File: config.mk
export PLATFORM = ihp-sg13g2
export DESIGN_NAME = lcd_line_scheduler
export DESIGN_NICKNAME = d
export VERILOG_FILES = /design/src/rtl/lcd_pkg.sv /design/src/rtl/rr_arbiter.sv /design/src/rtl/lcd_line_scheduler.sv
export SDC_FILE = /design/constraint.sdc
export NUM_CORES = 1
export LEC_CHECK = 0
export BUFFER_PORTS_ARGS = -buffer_cell sg13g2_buf_2
export CAP_MARGIN = 20
export CORE_AREA = 20 20 351 189
export DETAILED_ROUTE_END_ITERATION = 12
export DIE_AREA = 0 0 371 209
export PLACE_DENSITY = 0.79
export SYNTH_ARGS = -nofsm -noshare
export SYNTH_HDL_FRONTEND = slang
export SYNTH_HIERARCHICAL = 1
export SYNTH_SLANG_ARGS = --single-unit
export TNS_END_PERCENT = 1
File: constraint.sdc
create_clock -name ckht -period 4.45 [get_ports ckht]
set_input_delay 0.6675 -clock ckht [delete_from_list [all_inputs] [get_ports ckht]]
set_output_delay 0.6675 -clock ckht [all_outputs]
set_load 0.005 [all_outputs]
File: src/rtl/lcd_pkg.sv
// Shared LCD definitions: line geometry, blank line and scheduler state encoding.
package lcd_pkg;

  localparam int unsigned LCD_CHARS  = 20;
  localparam int unsigned LCD_LINE_W = 160;

  localparam logic [7:0] ASCII_SPACE = 8'h20;

  // A full line of ASCII spaces.
  localparam logic [LCD_LINE_W-1:0] BLANK_LINE = {LCD_CHARS{ASCII_SPACE}};

  typedef enum logic [1:0] {
    IDLE,
    LOAD,
    SAVE,
    HOLD
  } lcd_sched_state_t;

endpackage

File: src/rtl/rr_arbiter.sv
// Combinational round-robin arbiter: searches from ptr+1 (mod N) for the first
// active request and returns its one-hot grant and encoded index.
module rr_arbiter #(
  parameter int unsigned N     = 4,
  parameter int unsigned IDX_W = (N > 1) ? $clog2(N) : 1
) (
  input  logic [N-1:0]     req,
  input  logic [IDX_W-1:0] ptr,
  output logic [N-1:0]     gnt,
  output logic [IDX_W-1:0] idx,
  output logic             valid
);

  localparam int unsigned SEL_W = (N > 1) ? $clog2(N) : 1;

  // Walk candidates ptr+1 .. ptr+N; the first active one wins.
  always_comb begin
    gnt   = '0;
    idx   = '0;
    valid = 1'b0;
    for (int unsigned k = 1; k <= N; k++) begin
      int unsigned cand;
      cand = (32'(ptr) + k) % N;
      if (!valid && req[SEL_W'(cand)]) begin
        valid              = 1'b1;
        gnt[SEL_W'(cand)]  = 1'b1;
        idx                = IDX_W'(cand);
      end
    end
  end

endmodule

File: src/rtl/lcd_line_scheduler.sv
// Round-robin scheduler sharing the LCD line latch between N_REQ requesters.
// Grants one requester, registers its line, strobes save, then holds off
// further updates for HOLD_CYCLES so the display sequencer can refresh.
module lcd_line_scheduler
  import lcd_pkg::*;
#(
  parameter int unsigned N_REQ       = 4,
  parameter int unsigned HOLD_CYCLES = 2_000_000
) (
  input  logic                        ckht,
  input  logic                        rst,
  input  logic [N_REQ-1:0]            req,
  input  logic [N_REQ*LCD_LINE_W-1:0] req_text,
  output logic [N_REQ-1:0]            ack,
  output logic [LCD_LINE_W-1:0]       lcd_data,
  output logic                        save,
  output logic                        busy,
  output logic [2:0]                  last_grant
);

  // A zero hold interval still needs a 1-bit counter to keep the netlist legal.
  localparam int unsigned CNT_W = (HOLD_CYCLES > 0) ? $clog2(HOLD_CYCLES + 1) : 1;

  lcd_sched_state_t        state_q, state_d;
  logic [N_REQ-1:0]        gnt_q, gnt_d;
  logic [2:0]              last_grant_q, last_grant_d;
  logic [CNT_W-1:0]        hold_cnt_q, hold_cnt_d;
  logic [LCD_LINE_W-1:0]   lcd_data_q, lcd_data_d;

  logic [N_REQ-1:0]        arb_gnt;
  logic [2:0]              arb_idx;
  logic                    arb_valid;
  logic [LCD_LINE_W-1:0]   text_sel;

  rr_arbiter #(
    .N     (N_REQ),
    .IDX_W (3)
  ) u_arb (
    .req   (req),
    .ptr   (last_grant_q),
    .gnt   (arb_gnt),
    .idx   (arb_idx),
    .valid (arb_valid)
  );

  // Select the granted requester's line; last_grant_q holds the winner index.
  always_comb begin
    text_sel = BLANK_LINE;
    for (int i = 0; i < int'(N_REQ); i++) begin
      if (last_grant_q == 3'(i)) begin
        text_sel = req_text[LCD_LINE_W*i +: LCD_LINE_W];
      end
    end
  end

  // Next-state logic for the FSM, grant capture, hold counter and line register.
  always_comb begin
    state_d      = state_q;
    gnt_d        = gnt_q;
    last_grant_d = last_grant_q;
    hold_cnt_d   = hold_cnt_q;
    lcd_data_d   = lcd_data_q;
    unique case (state_q)
      IDLE: begin
        if (arb_valid) begin
          state_d      = LOAD;
          gnt_d        = arb_gnt;
          last_grant_d = arb_idx;
        end
      end
      LOAD: begin
        state_d    = SAVE;
        lcd_data_d = text_sel;
      end
      SAVE: begin
        if (HOLD_CYCLES > 0) begin
          state_d    = HOLD;
          hold_cnt_d = CNT_W'(HOLD_CYCLES - 1);
        end else begin
          state_d = IDLE;
        end
      end
      HOLD: begin
        if (hold_cnt_q == '0) begin
          state_d = IDLE;
        end else begin
          hold_cnt_d = hold_cnt_q - 1'b1;
        end
      end
      default: state_d = IDLE;
    endcase
  end

  // State and datapath registers; reset abandons any transaction in flight.
  always_ff @(posedge ckht or posedge rst) begin
    if (rst) begin
      state_q      <= IDLE;
      gnt_q        <= '0;
      last_grant_q <= 3'(N_REQ - 1);
      hold_cnt_q   <= '0;
      lcd_data_q   <= BLANK_LINE;
    end else begin
      state_q      <= state_d;
      gnt_q        <= gnt_d;
      last_grant_q <= last_grant_d;
      hold_cnt_q   <= hold_cnt_d;
      lcd_data_q   <= lcd_data_d;
    end
  end

  // Outputs decode directly from registered state, so reset clears them at once.
  always_comb begin
    ack        = (state_q == LOAD) ? gnt_q : '0;
    save       = (state_q == SAVE);
    busy       = (state_q != IDLE);
    lcd_data   = lcd_data_q;
    last_grant = last_grant_q;
  end

endmodule

# --- Word-level counts from Yosys, hierarchy flattened ---
# Index checks and enable logic that the tools add are counted.
word_totals:
  word_cells: 86
  register_bits: 190
op_classes:
  n_eq_ne: 9
  magnitude_cmp: 8
  bitwise_logic: 3
  addsub: 5
  n_mux: 38
  reduce_logical: 18
op_table:
  columns: ["cell", "n"]
  rows:
  - ["two-way mux 160 bit", 4]
  - ["case mux 21 bit (2 select lines)", 1]
  - ["zero test 21 bit", 1]
  - ["two-way mux 21 bit", 1]
  - ["subtractor 21 x 1 -> 21 bit, second input constant", 1]
  - ["two-way mux 4 bit", 5]
  - ["less-than comparator 2 x 3 -> 1 bit, second input constant", 4]
  - ["two-way mux 1 bit", 12]
  - ["OR 4 bit", 3]
  - ["two-way mux 3 bit", 3]
  - ["binary-select mux 1 bit (select 2 bit)", 4]
  - ["demux 1 bit (select 2 bit)", 4]
  - [">= comparator 2 x 1 -> 1 bit, second input constant", 4]
  - ["case mux 2 bit (4 select lines)", 1]
  - ["logical AND 1 bit", 7]
  - ["equality test 3 x 2 -> 1 bit, second input constant", 2]
  - ["two-way mux 2 bit", 3]
  - ["!= test 2 bit, second input constant", 3]
  - ["AND reduction 2 bit", 3]
  - ["adder 2 x 1 -> 2 bit, second input constant", 2]
  - ["adder 2 bit, second input constant", 2]
  - ["equality test 2 bit, second input constant", 2]
  - ["nonzero test 2 bit", 2]
  - ["equality test 3 x 1 -> 1 bit, second input constant", 1]
  - ["other kinds (4)", 6]

# --- Longest topological paths before layout ---
# Gate-level depths: netlist (run 1).
depth:
  depth_word: 15
  ltp_mapped: 9
  depth_no_buf: 5

# --- Cells and area by module ---
# The synthesis (run 1) kept the hierarchy.
by_module_without_submodules:
  columns: ["mod", "seq_area_each_um2", "area_each_um2", "cells_each", "instances"]
  rows:
  - ["lcd_line_scheduler", 9307.9, 20221.3, 926, 1]
  - ["rr_arbiter", 0.0, 373.7, 36, 1]

# --- Worst setup path after synthesis (run 1) ---
# No wires, ideal clock.
synth_timing:
  path_type: "flip-flop to output port"
  from: "reg last_grant_q[0], in the netlist last_grant[0]"
  to: "out last_grant[0]"
  required_ns: 3.783
  path_slack_ns: 2.950
  t_arrival_ns: 0.832
  stages_incl_launch_ff: 5
  n_path_buf: 3
  cell_sequence: "dfrbpq_1 > buf_1 > buf_1 > buf_1 > inv_1"
synth_lines:
  columns: ["item", "line", "text"]
  rows:
  - ["start, declared", "lcd_line_scheduler.sv:26", "logic [2:0] last_grant_q, last_grant_d;"]
  - ["start signal, assigned", "lcd_line_scheduler.sv:99", "last_grant_q <= 3'(N_REQ - 1);"]
  - ["start signal, assigned", "lcd_line_scheduler.sv:105", "last_grant_q <= last_grant_d;"]
  - ["end, declared", "lcd_line_scheduler.sv:18", "output logic [2:0] last_grant"]
# No word-level cell between the ends.

# --- Final worst setup path (run 1) ---
layout_timing:
  from: "reg last_grant_q[1], in the netlist last_grant[1]"
  to: "reg lcd_data_q[84], in the netlist lcd_data[84]"
layout_between:
  elab_chain_cells: 5
  elab_cells_between_ends: 8
  classes_between: "eq/ne: 3; mux: 4; reduce/logical: 1"
layout_rtl:
  columns: ["item", "line", "text"]
  rows:
  - ["zero test 3 bit", "lcd_line_scheduler.sv:50", "if (last_grant_q == 3'(i)) begin"]
  - ["two-way mux 160 bit (3 in a row)", "lcd_line_scheduler.sv:50", null]
  - ["two-way mux 160 bit *", "lcd_line_scheduler.sv:50", null]
  - ["end signal, assigned", "lcd_line_scheduler.sv:107", "lcd_data_q <= lcd_data_d;"]
  - ["end, declared", "lcd_line_scheduler.sv:28", "logic [LCD_LINE_W-1:0] lcd_data_q, lcd_data_d;"]
# Mark *: on every way between the ends. The rest lies on a longest branch, timed or not.
# A chain may end at the register's enable or synchronous reset.

==> flow_metrics.py, run 1 <==
metrics = {
    "run_status": {
        "status": "complete, but fails checks",
        "violations": "max-fanout violations",
    },
    "critical_path": {
        "arrival_ns": 2.28,
        "reg2reg_from": "last_grant[1]",
        "crit_path_end": "lcd_data[84]",
        "required_ns": 4.62,
        "crit_path_start": "last_grant[1]",
        "cp_slowest_cell": "dfrbpq_1",
        "cp_common_cell": "buf_1",
        "r2r_end": "lcd_data[84]",
        "cp_max_fo": 8,
        "path_cells": "buf_1, buf_1, buf_1, buf_1, mux4_1, a22oi_1, inv_1",
        "timing.critical_path.from_type": "flop",
        "worstRegToRegCells": 7,
        "endpoint_kind": "flop",
        "path_class": "flop to flop",
        "slowest_delay_ns": 0.37,
        "rrSetupSlack_ns": 2.34,
    },
    "timing": {
        "drv_fanout": 1,
        "min_period_over_period": 0.474,
        "fin_crit_ns": 2.11,
        "fin_ws_ns": 2.34,
        "max_slew_margin": 0.801,
        "hold_viol": 0,
        "tns_ns": 0,
        "fin_skew_ns": 0.0157,
        "drv_slew": 0,
        "fmax_mhz": 474,
        "setup-violations-final": 0,
        "worst_slew_pin_slew_ns": 0.500,
        "rsz0062_at_grt": "false",
    },
    "grt": {
        "overflow": 0,
        "antenna_found_initial": 0,
        "grt_pass1_wl_um": 109000,
        "grt_max_degree": 17,
        "grt_use_total": 0.125,
        "grt_pass1_vias": 12355,
    },
    "die": {
        "taps": 0,
        "die_h_um": 209,
        "initial_core_util": 0.375,
        "die_area_um2": 77500,
        "core_area_um2": 55000,
        "pin_count": 815,
        "rows": 44,
        "die_w_um": 371,
    },
    "route": {
        "remaining_drc_errors": 0,
        "vias_per_cell": 6.25,
        "routed-via-count": 11756,
        "ant_nets": 0,
        "drt_first_iter_violations": 660,
        "wl_per_cell_um": 41.5,
        "wl_um": 78200,
        "drt_first_pass_iters": 4,
    },
    "placed_design": {
        "place_area_um2": 28300,
        "gp_congestion": 0.660,
        "pre_cts_ws_ns": 2.32,
        "io_buffers": 814,
        "dp_hpwl_um": 68100,
        "dp.cells": 1831,
    },
    "cts": {
        "ctsLongestPathBuffers": 3,
        "postCtsSetupRepairBufs": 0,
        "clk_pin_slew_ns": 0.02,
        "clk_latency_ns": 0.30,
        "cts_max_level": 5,
        "cts_made_buffers": 49,
        "cts_tree": "done",
        "cts_resized": 0,
        "cts-root-buf": "buf_16",
        "clock_sink_count": 190,
        "cts_hold_buf": 0,
    },
    "cells_and_area": {
        "drive_above_1_share": 0.463,
        "n_antenna_cell": 0,
        "final_common_cell": "buf_2",
        "final_cell_mix": "817 x buf_2, 190 x dfrbpq_1, 186 x inv_1",
        "nets": 2528,
        "syn_to_final_growth_pct": 48.3,
        "finalNonFillerCells": 1882,
        "fin_util": 0.556,
        "fill_cells": 2832,
        "stdcell_area_um2": 30600,
    },
    "logic_synthesis": {
        "syn-num-nets": 1608,
        "yosys_most_used_dff": "dfrbpq_1",
        "ys_seq_area_frac": 0.452,
        "yosysTopAreaCell": "dfrbpq_1",
        "synth_top_area_share": 0.452,
        "ys_ff_latch": 190,
        "synthTopCellsByArea": "dfrbpq_1 45%, mux4_1 30%, a22oi_1 7.8%",
        "synth.avg_cell_area_um2": 21.4,
        "yosysUniqueCellTypes": 33,
        "yosys_warnings": 4,
        "syn_inst": 962,
        "synth_area_um2": 20600,
    },
    "power": {
        "powerDensity_nw_per_um2": 164,
        "p_leak_nw": 1800,
        "max-vdd-ir-drop_v": 0.00554,
    },
    "flow_run": {
        "cap_violations": 0,
    },
    "worst_hold_path": {
        "hp-class": "flop to flop",
    },
}
==> cells in the mapped netlist, drive strengths merged (4+ instances only) <==
library cell,count
dfrbpq,190
inv,184
mux4,160
a22oi,149
buf,91
o21ai,41
nand2,39
nor2,18
nand3,11
mux2,10
a21o,9
a21oi,9
nor3,8
and2,7
nor2b,7
nor4,6
a221oi,4
nand2b,4
==> kinds of logic after synthesis <==
logic type / Yosys count / share of synthesized area
multiplexers: 170 / 0.305
other: 1 / 0.000352
buffers and inverters: 275 / 0.0839
AO/OA/AOI/OAI: 212 / 0.109
AND/OR/NAND/NOR: 114 / 0.0500
flip-flops: 190 / 0.452
==> registers in the layout (all words and copies together), names as in the netlist <==
| name | cells |
|---|---|
| gnt_q | 4 |
| hold_cnt_q | 21 |
| last_grant | 3 |
| lcd_data | 160 |
| state_q | 2 |
==> routing by layer <==
| layer | routed length, um | part of all wire | track usage |
|---|---|---|---|
| Metal2 | 40700 | 0.52 | 0.303 |
| Metal3 | 35200 | 0.45 | 0.206 |
| Metal4 | 2140 | 0.027 | 0.000815 |
| Metal5 | 80 | 0.0010 | 0.000350 |
==> critical path: cells and delay by family (launching register included) <==
kind / cells / cell delay, ns
DFF: 1 / 0.37
AOI/OAI and AO/OA: 1 / 0.12
buffers and inverters: 5 / 1.17
muxes: 1 / 0.32
==> stage by stage <==
step                      power, mW  hold slack, ns
final                          5.01           0.283
after global routing           5.13           0.302
after CTS                      5.02           0.285
after detailed placement       2.79           0.279
after global placement         2.77           0.274
after floorplan                2.50           0.263
==> where the power goes <==
part / switching, mW / total [mW] / internal, mW
Combinational: 0.169 / 0.429 / 0.260
Sequential: 0.0283 / 2.35 / 2.32
Clock: 0.633 / 2.23 / 1.60
Total: 0.830 / 5.01 / 4.18
==> final cells by class <==
class	count	area, um^2	share of cell area
repair buffers	960	8450	0.277
clock inverters	2	10.9	0.000356
multi-input cells	496	9560	0.313
tie cells	1	7.26	0.000238
flip-flops and latches	190	9310	0.305
inverters	184	1000	0.0328
clock buffers	49	2220	0.0727
==> worst min path at each step <==
stage / startpoint / end / depth (start not counted)
6_report: lcd_data[93] / lcd_data[93] / 2
5_1_grt: lcd_data[93] / lcd_data[93] / 2
4_1_cts: lcd_data[93] / lcd_data[93] / 2
3_5_place_dp: lcd_data[93] / lcd_data[93] / 2
3_3_place_gp: lcd_data[61] / lcd_data[61] / 2
2_1_floorplan: lcd_data[101] / lcd_data[101] / 2
Note: power is estimated with default switching activity, not from simulation.
==> run 2, diff against run 1 <==
--- a/config.mk
+++ b/config.mk
@@ -5,12 +5,13 @@
 export SDC_FILE = /design/constraint.sdc
 export NUM_CORES = 1
 export LEC_CHECK = 0
+export ABC_AREA = 1
 export BUFFER_PORTS_ARGS = -buffer_cell sg13g2_buf_2
 export CAP_MARGIN = 20
 export CORE_AREA = 20 20 351 189
 export DETAILED_ROUTE_END_ITERATION = 12
 export DIE_AREA = 0 0 371 209
-export PLACE_DENSITY = 0.79
+export PLACE_DENSITY = 0.81
 export SYNTH_ARGS = -nofsm -noshare
 export SYNTH_HDL_FRONTEND = slang
 export SYNTH_HIERARCHICAL = 1
==> constraint.sdc (replaced) <==
create_clock -name ckht -period 1.9 [get_ports ckht]
set_input_delay 0.285 -clock ckht [delete_from_list [all_inputs] [get_ports ckht]]
set_output_delay 0.285 -clock ckht [all_outputs]
set_load 0.005 [all_outputs]
==> run 2 against run 1 <==
Compared with the run above:
- the flow still finishes with violations (max-fanout violations)
- die area stayed put
- hold slack worse by 0.076 ns
- sequential power is 130% higher
- largest cell class unchanged
- highest routed layer unchanged
==> flow_metrics.py, run 2 <==
metrics = {
    "run_status": {
        "status": "complete, but fails checks",
        "violations": "max-fanout violations",
    },
    "logic_synthesis": {
        "yosys_warnings": 4,
        "ys_ff_latch": 190,
        "synth_area_um2": 20600,
        "yosysUniqueCellTypes": 34,
        "syn-num-nets": 2051,
        "synth.avg_cell_area_um2": 14.7,
        "synth_commonest_cells": "190 x dfrbpq_1, 182 x a22oi_1, 174 x inv_1, 169 x a21oi_1, 111 x a221oi_1",
        "yosys_most_used_dff": "dfrbpq_1",
        "synth_top_area_share": 0.451,
        "synthTopCellsByArea": "dfrbpq_1 45%, a22oi_1 9.6%, a221oi_1 7.8%",
        "ys_seq_area_frac": 0.451,
        "syn_inst": 1405,
        "yosysMostFrequentCell": "dfrbpq_1",
        "yosysTopAreaCell": "dfrbpq_1",
    },
    "cells_and_area": {
        "final_cell_mix": "832 x buf_2, 207 x buf_1, 190 x dfrbpq_1",
        "nets": 3036,
        "syn_to_final_growth_pct": 51.1,
        "finalNonFillerCells": 2390,
        "largest_register_ff_count": 160,
        "n_antenna_cell": 0,
        "drive_above_1_share": 0.396,
        "final_common_cell": "buf_2",
    },
    "power": {
        "finalPower_mw": 11.7,
        "p_sw_mw": 1.97,
        "max-vdd-ir-drop_v": 0.0103,
        "swShare": 0.168,
        "powerDensity_nw_per_um2": 377,
        "seqPwrFrac": 0.469,
        "intPower_mw": 9.76,
        "power_frac_clock": 0.446,
        "combPwrFrac": 0.085,
        "p_leak_nw": 1750,
    },
    "placed_design": {
        "io_buffers": 814,
        "dp_hpwl_um": 76000,
        "dp.cells": 2339,
        "gp_congestion": 0.648,
    },
    "critical_path": {
        "path_class": "flop to flop",
        "cp_max_fo": 8,
        "required_ns": 2.07,
        "timing.critical_path.from_type": "flop",
        "slowest_delay_ns": 0.20,
        "path_cells": "inv_1, buf_2, inv_4, nor2_2, nor2_2, nand2_2, nand2_2, nor2b_2, nand2b_1, nand3_1, buf_1, mux2_1",
        "reg2reg_from": "last_grant[0]",
        "crit_path_start": "last_grant[0]",
        "cp_slowest_cell": "dfrbpq_1",
        "r2r_end": "gnt_q[3]",
        "crit_path_end": "gnt_q[3]",
        "worstRegToRegCells": 12,
        "endpoint_kind": "flop",
        "rrSetupSlack_ns": 0.17,
        "arrival_ns": 1.90,
    },
    "timing": {
        "fmax_mhz": 579,
        "max_slew_margin": 0.850,
        "drv_slew": 0,
        "setup-violations-final": 0,
        "whs_ns": 0.207,
        "fin_crit_ns": 1.73,
        "rsz0062_at_grt": "false",
        "fin_skew_ns": 0.00972,
        "hold_viol": 0,
        "min_period_over_period": 0.910,
        "drv_fanout": 1,
        "worst_slew_pin_slew_ns": 0.377,
        "tns_ns": 0,
    },
    "die": {
        "die_w_um": 371,
        "pin_count": 815,
        "rows": 44,
        "taps": 0,
        "die_h_um": 209,
        "die_area_um2": 77500,
        "initial_core_util": 0.375,
        "core_area_um2": 55000,
    },
    "grt": {
        "grt_pass1_wl_um": 124000,
        "grt_pass1_vias": 15048,
        "grt_max_degree": 17,
        "grt_use_total": 0.141,
        "antenna_found_initial": 0,
        "grt_use_metal4": 0.00451,
        "grt.metal3_usage": 0.231,
        "overflow": 0,
        "grt_busiest_layer": "Metal2",
        "metal2_usage": 0.340,
    },
    "cts": {
        "cts_tree": "done",
        "cts-root-buf": "buf_16",
        "cts_made_buffers": 49,
        "cts_resized": 0,
        "ctsLongestPathBuffers": 3,
        "cts_hold_buf": 0,
        "clk_latency_ns": 0.30,
        "cts_max_level": 5,
        "clock_sink_count": 190,
        "postCtsSetupRepairBufs": 0,
        "clk_pin_slew_ns": 0.02,
    },
    "route": {
        "wl_um": 87600,
        "remaining_drc_errors": 0,
        "wl_per_cell_um": 36.7,
        "ant_nets": 0,
        "routed-via-count": 15148,
        "drt_first_iter_violations": 1113,
        "drt_first_pass_iters": 7,
        "vias_per_cell": 6.34,
    },
    "worst_hold_path": {
        "hp-class": "input port to flop",
    },
    "flow_run": {
        "cap_violations": 0,
    },
}
==> run 2: cell count changes after synthesis, sizes merged, moves of 28 or more <==
cell / previous run / this run
nand3: 11 / 48
nor2b: 7 / 56
and2: 7 / 64
a221oi: 4 / 111
nand2b: 4 / 32
a22oi: 149 / 182
nand2: 39 / 115
a21oi: 9 / 170
mux4: 160 / 0
==> run 2: power by group through the flow <==
stage                     registers [mW]  clock network (mW)  logic (mW)
after floorplan                     5.52                   0       0.255
after global placement              5.52                   0       0.951
after detailed placement            5.53                   0       0.975
after CTS                           5.50                5.26       0.980
after global routing                5.51                5.42        1.06
final                               5.50                5.23       0.997
==> run 2: layout make-up <==
class	instances	area, um^2
Clock buffer	49	2220
Clock inverter	2	10.9
Fill cell	2993	23900
Inverter	179	992
Multi-Input combinational cell	917	9340
Sequential cell	190	9310
Tie cell	1	7.26
Timing Repair Buffer	1052	9280
==> run 2: worst min path at each step <==
stage                         startpoint             end  slack (ns)  cells past startpoint
after floorplan           hold_cnt_q[20]  hold_cnt_q[20]        0.27                      2
after global placement      lcd_data[43]    lcd_data[43]        0.28                      2
after detailed placement  hold_cnt_q[20]  hold_cnt_q[20]        0.28                      2
after CTS                  req_text[306]   lcd_data[146]        0.15                      3
after global routing        req_text[35]    lcd_data[35]        0.16                      3
final                       req_text[35]    lcd_data[35]        0.21                      3
==> run 2: critical path: cells and delay by family (launching register included) <==
family / cells / cell delay (ns)
simple gates: 7 / 0.63
flops: 1 / 0.20
mux: 1 / 0.19
buf+inv: 4 / 0.58
==> run 2: layer usage <==
| metal | part of all wire | wire length [um] | vias up |
|---|---|---|---|
| Metal4 | 0.054 | 4760 | 12 |
| Metal3 | 0.45 | 39400 | 746 |
| Metal1 | - | - | 7147 |
| Metal2 | 0.50 | 43500 | 7243 |
| Metal5 | 0.00071 | 62 | - |
==> run 2: kinds of logic (layout without fill, tap and decap cells) <==
group	Yosys count	after routing	share of synthesized area
flops	190	190	0.451
mux	5	5	0.00440
other cells	1	1	0.000352
simple gates	390	390	0.167
xor+xnor	3	3	0.00211
buf+inv	297	1282	0.0957
compound gates	519	519	0.279
==> run 2: per-stage QoR <==
| stage | area [um^2] | setup slack [ns] | utilization |
|---|---|---|---|
| floorplan | 20600 | 0.524 | - |
| global placement | 28900 | 0.308 | 0.526 |
| detailed placement | 28900 | 0.197 | 0.526 |
| CTS | 31200 | 0.197 | 0.566 |
| global route | 31200 | 0.0282 | 0.566 |
| finish | 31200 | 0.171 | 0.566 |
==> run 3, diff against run 2 <==
--- a/config.mk
+++ b/config.mk
@@ -7,11 +7,12 @@
 export LEC_CHECK = 0
 export ABC_AREA = 1
 export BUFFER_PORTS_ARGS = -buffer_cell sg13g2_buf_2
-export CAP_MARGIN = 20
+export CAP_MARGIN = 15
 export CORE_AREA = 20 20 351 189
 export DETAILED_ROUTE_END_ITERATION = 12
 export DIE_AREA = 0 0 371 209
-export PLACE_DENSITY = 0.81
+export PLACE_DENSITY = 0.79
+export SKIP_LAST_GASP = 1
 export SYNTH_ARGS = -nofsm -noshare
 export SYNTH_HDL_FRONTEND = slang
 export SYNTH_HIERARCHICAL = 1
==> constraint.sdc (replaced) <==
create_clock -name ckht -period 2.1 [get_ports ckht]
set_input_delay 0.315 -clock ckht [delete_from_list [all_inputs] [get_ports ckht]]
set_output_delay 0.315 -clock ckht [all_outputs]
set_load 0.005 [all_outputs]
==> run 3 against run 2 <==
Compared with the run above:
- the flow still finishes with violations (max-fanout violations)
- final area barely moved
- clock skew is 0.00082 ns lower
- die area did not move
- combinational power fell by 9.5%
- largest cell class unchanged
- maximum frequency down 6.7%
==> flow_metrics.py, run 3 (same netlist as run 2, synthesis figures left out) <==
metrics = {
    "run_status": {
        "status": "complete, but fails checks",
        "violations": "max-fanout violations",
    },
    "critical_path": {
        "cp_slowest_cell": "nand4_1",
        "path_cells": "nor3_1, nand2_2, nor3_2, nand4_1, nand2_2, nand2_2, buf_1, nand2_1, nand2_1",
        "rrSetupSlack_ns": 0.25,
        "required_ns": 2.28,
        "cp_common_cell": "nand2_2",
        "timing.critical_path.from_type": "flop",
        "cp_max_fo": 8,
        "crit_path_end": "hold_cnt_q[19]",
        "worstRegToRegCells": 9,
        "crit_path_start": "hold_cnt_q[11]",
        "path_class": "flop to flop",
        "endpoint_kind": "flop",
        "r2r_end": "hold_cnt_q[19]",
        "reg2reg_from": "hold_cnt_q[11]",
        "slowest_delay_ns": 0.29,
        "arrival_ns": 2.03,
    },
    "placed_design": {
        "gp_congestion": 0.650,
        "pre_cts_ws_ns": 0.307,
        "io_buffers": 814,
        "dp_hpwl_um": 77600,
    },
    "flow_run": {
        "cap_violations": 0,
    },
    "die": {
        "pin_count": 815,
        "initial_core_util": 0.375,
        "die_area_um2": 77500,
        "die_h_um": 209,
        "taps": 0,
        "rows": 44,
        "core_area_um2": 55000,
        "die_w_um": 371,
    },
    "cells_and_area": {
        "largest_register_ff_count": 160,
        "syn_to_final_growth_pct": 51.2,
        "n_antenna_cell": 0,
        "nets": 3038,
        "final_cell_mix": "832 x buf_2, 212 x buf_1, 190 x dfrbpq_1",
        "drive_above_1_share": 0.394,
        "final_common_cell": "buf_2",
    },
    "power": {
        "combPwrFrac": 0.085,
        "swShare": 0.171,
        "power_frac_clock": 0.448,
        "powerDensity_nw_per_um2": 342,
        "intPower_mw": 8.83,
        "p_leak_nw": 1740,
        "seqPwrFrac": 0.467,
        "p_sw_mw": 1.82,
        "max-vdd-ir-drop_v": 0.00506,
    },
    "timing": {
        "max_slew_margin": 0.767,
        "min_period_over_period": 0.883,
        "fin_skew_ns": 0.00890,
        "worst_slew_pin_slew_ns": 0.584,
        "drv_slew": 0,
        "fmax_mhz": 540,
        "drv_fanout": 1,
        "tns_ns": 0,
        "rsz0062_at_grt": "false",
        "setup-violations-final": 0,
        "fin_ws_ns": 0.247,
        "hold_viol": 0,
        "fin_crit_ns": 1.85,
    },
    "cts": {
        "cts_made_buffers": 49,
        "cts-root-buf": "buf_16",
        "cts_tree": "done",
        "cts_resized": 0,
        "postCtsSetupRepairBufs": 0,
        "ctsLongestPathBuffers": 3,
        "cts_hold_buf": 0,
        "clk_pin_slew_ns": 0.02,
        "clk_latency_ns": 0.30,
        "clock_sink_count": 190,
        "cts_max_level": 5,
    },
    "route": {
        "drt-metal2-wl_um": 44900,
        "wl_per_cell_um": 37.7,
        "remaining_drc_errors": 0,
        "wl_metal3_um": 39900,
        "ant_nets": 0,
        "wl_um": 90200,
        "vias_per_cell": 6.33,
        "drt_first_pass_iters": 5,
        "routed-via-count": 15142,
        "wl_metal4_um": 5220,
        "drt_first_iter_violations": 1130,
    },
    "grt": {
        "antenna_found_initial": 0,
        "grt_pass1_vias": 15317,
        "overflow": 0,
        "grt_use_total": 0.145,
        "grt_max_degree": 17,
        "grt_pass1_wl_um": 127000,
    },
    "worst_hold_path": {
        "hp-class": "input port to flop",
    },
}
run 3: final cells by class:
cell class,instances,area [um^2]
Fill cell,2973,23800
Clock inverter,2,10.9
Sequential cell,190,9310
Tie cell,1,7.26
Timing Repair Buffer,1054,9300
Multi-Input combinational cell,917,9340
Clock buffer,49,2220
Inverter,179,992
run 3: through the flow:
step | hold slack, ns | utilization | instance area [um^2] | power (mW) | std cells
CTS | 0.187 | 0.567 | 31200 | 10.6 | 2392
detailed placement | 0.289 | 0.526 | 28900 | 5.88 | 2341
finish | 0.239 | 0.567 | 31200 | 10.7 | 2392
floorplan | 0.268 | - | 20600 | 5.23 | 1405
global placement | 0.282 | 0.526 | 28900 | 5.86 | 2341
global route | 0.198 | 0.567 | 31200 | 10.9 | 2392
run 3: per-layer routing:
layer   GRT usage  vias up  share of wire
Metal1          -     7141              -
Metal4    0.00571       16          0.058
Metal2      0.351     7220           0.50
Metal5   0.000656        -         0.0020
Metal3      0.235      765           0.44
run 3: worst max-delay path, delay by kind of cell (launching register included):
family | cells | cell delay [ns]
buffers and inverters | 1 | 0.23
DFF | 1 | 0.19
and+or+nand+nor | 8 | 1.31
run 3: worst min-delay path by stage:
| stage | start | to | slack [ns] | cells past startpoint |
|---|---|---|---|---|
| after detailed placement | lcd_data[86] | lcd_data[86] | 0.29 | 2 |
| after global routing | req_text[35] | lcd_data[35] | 0.20 | 3 |
| after CTS | req_text[370] | lcd_data[50] | 0.19 | 3 |
| after floorplan | hold_cnt_q[20] | hold_cnt_q[20] | 0.27 | 2 |
| final | req_text[25] | lcd_data[25] | 0.24 | 3 |
| after global placement | lcd_data[149] | lcd_data[149] | 0.28 | 2 |
run 3: power by group through the flow:
stage | Sequential (mW) | Combinational, mW | Clock (mW)
after floorplan | 5.00 | 0.231 | 0
after global placement | 5.00 | 0.865 | 0
after detailed placement | 5.00 | 0.882 | 0
after CTS | 4.97 | 0.888 | 4.77
after global routing | 4.98 | 0.959 | 4.93
final | 4.97 | 0.902 | 4.77
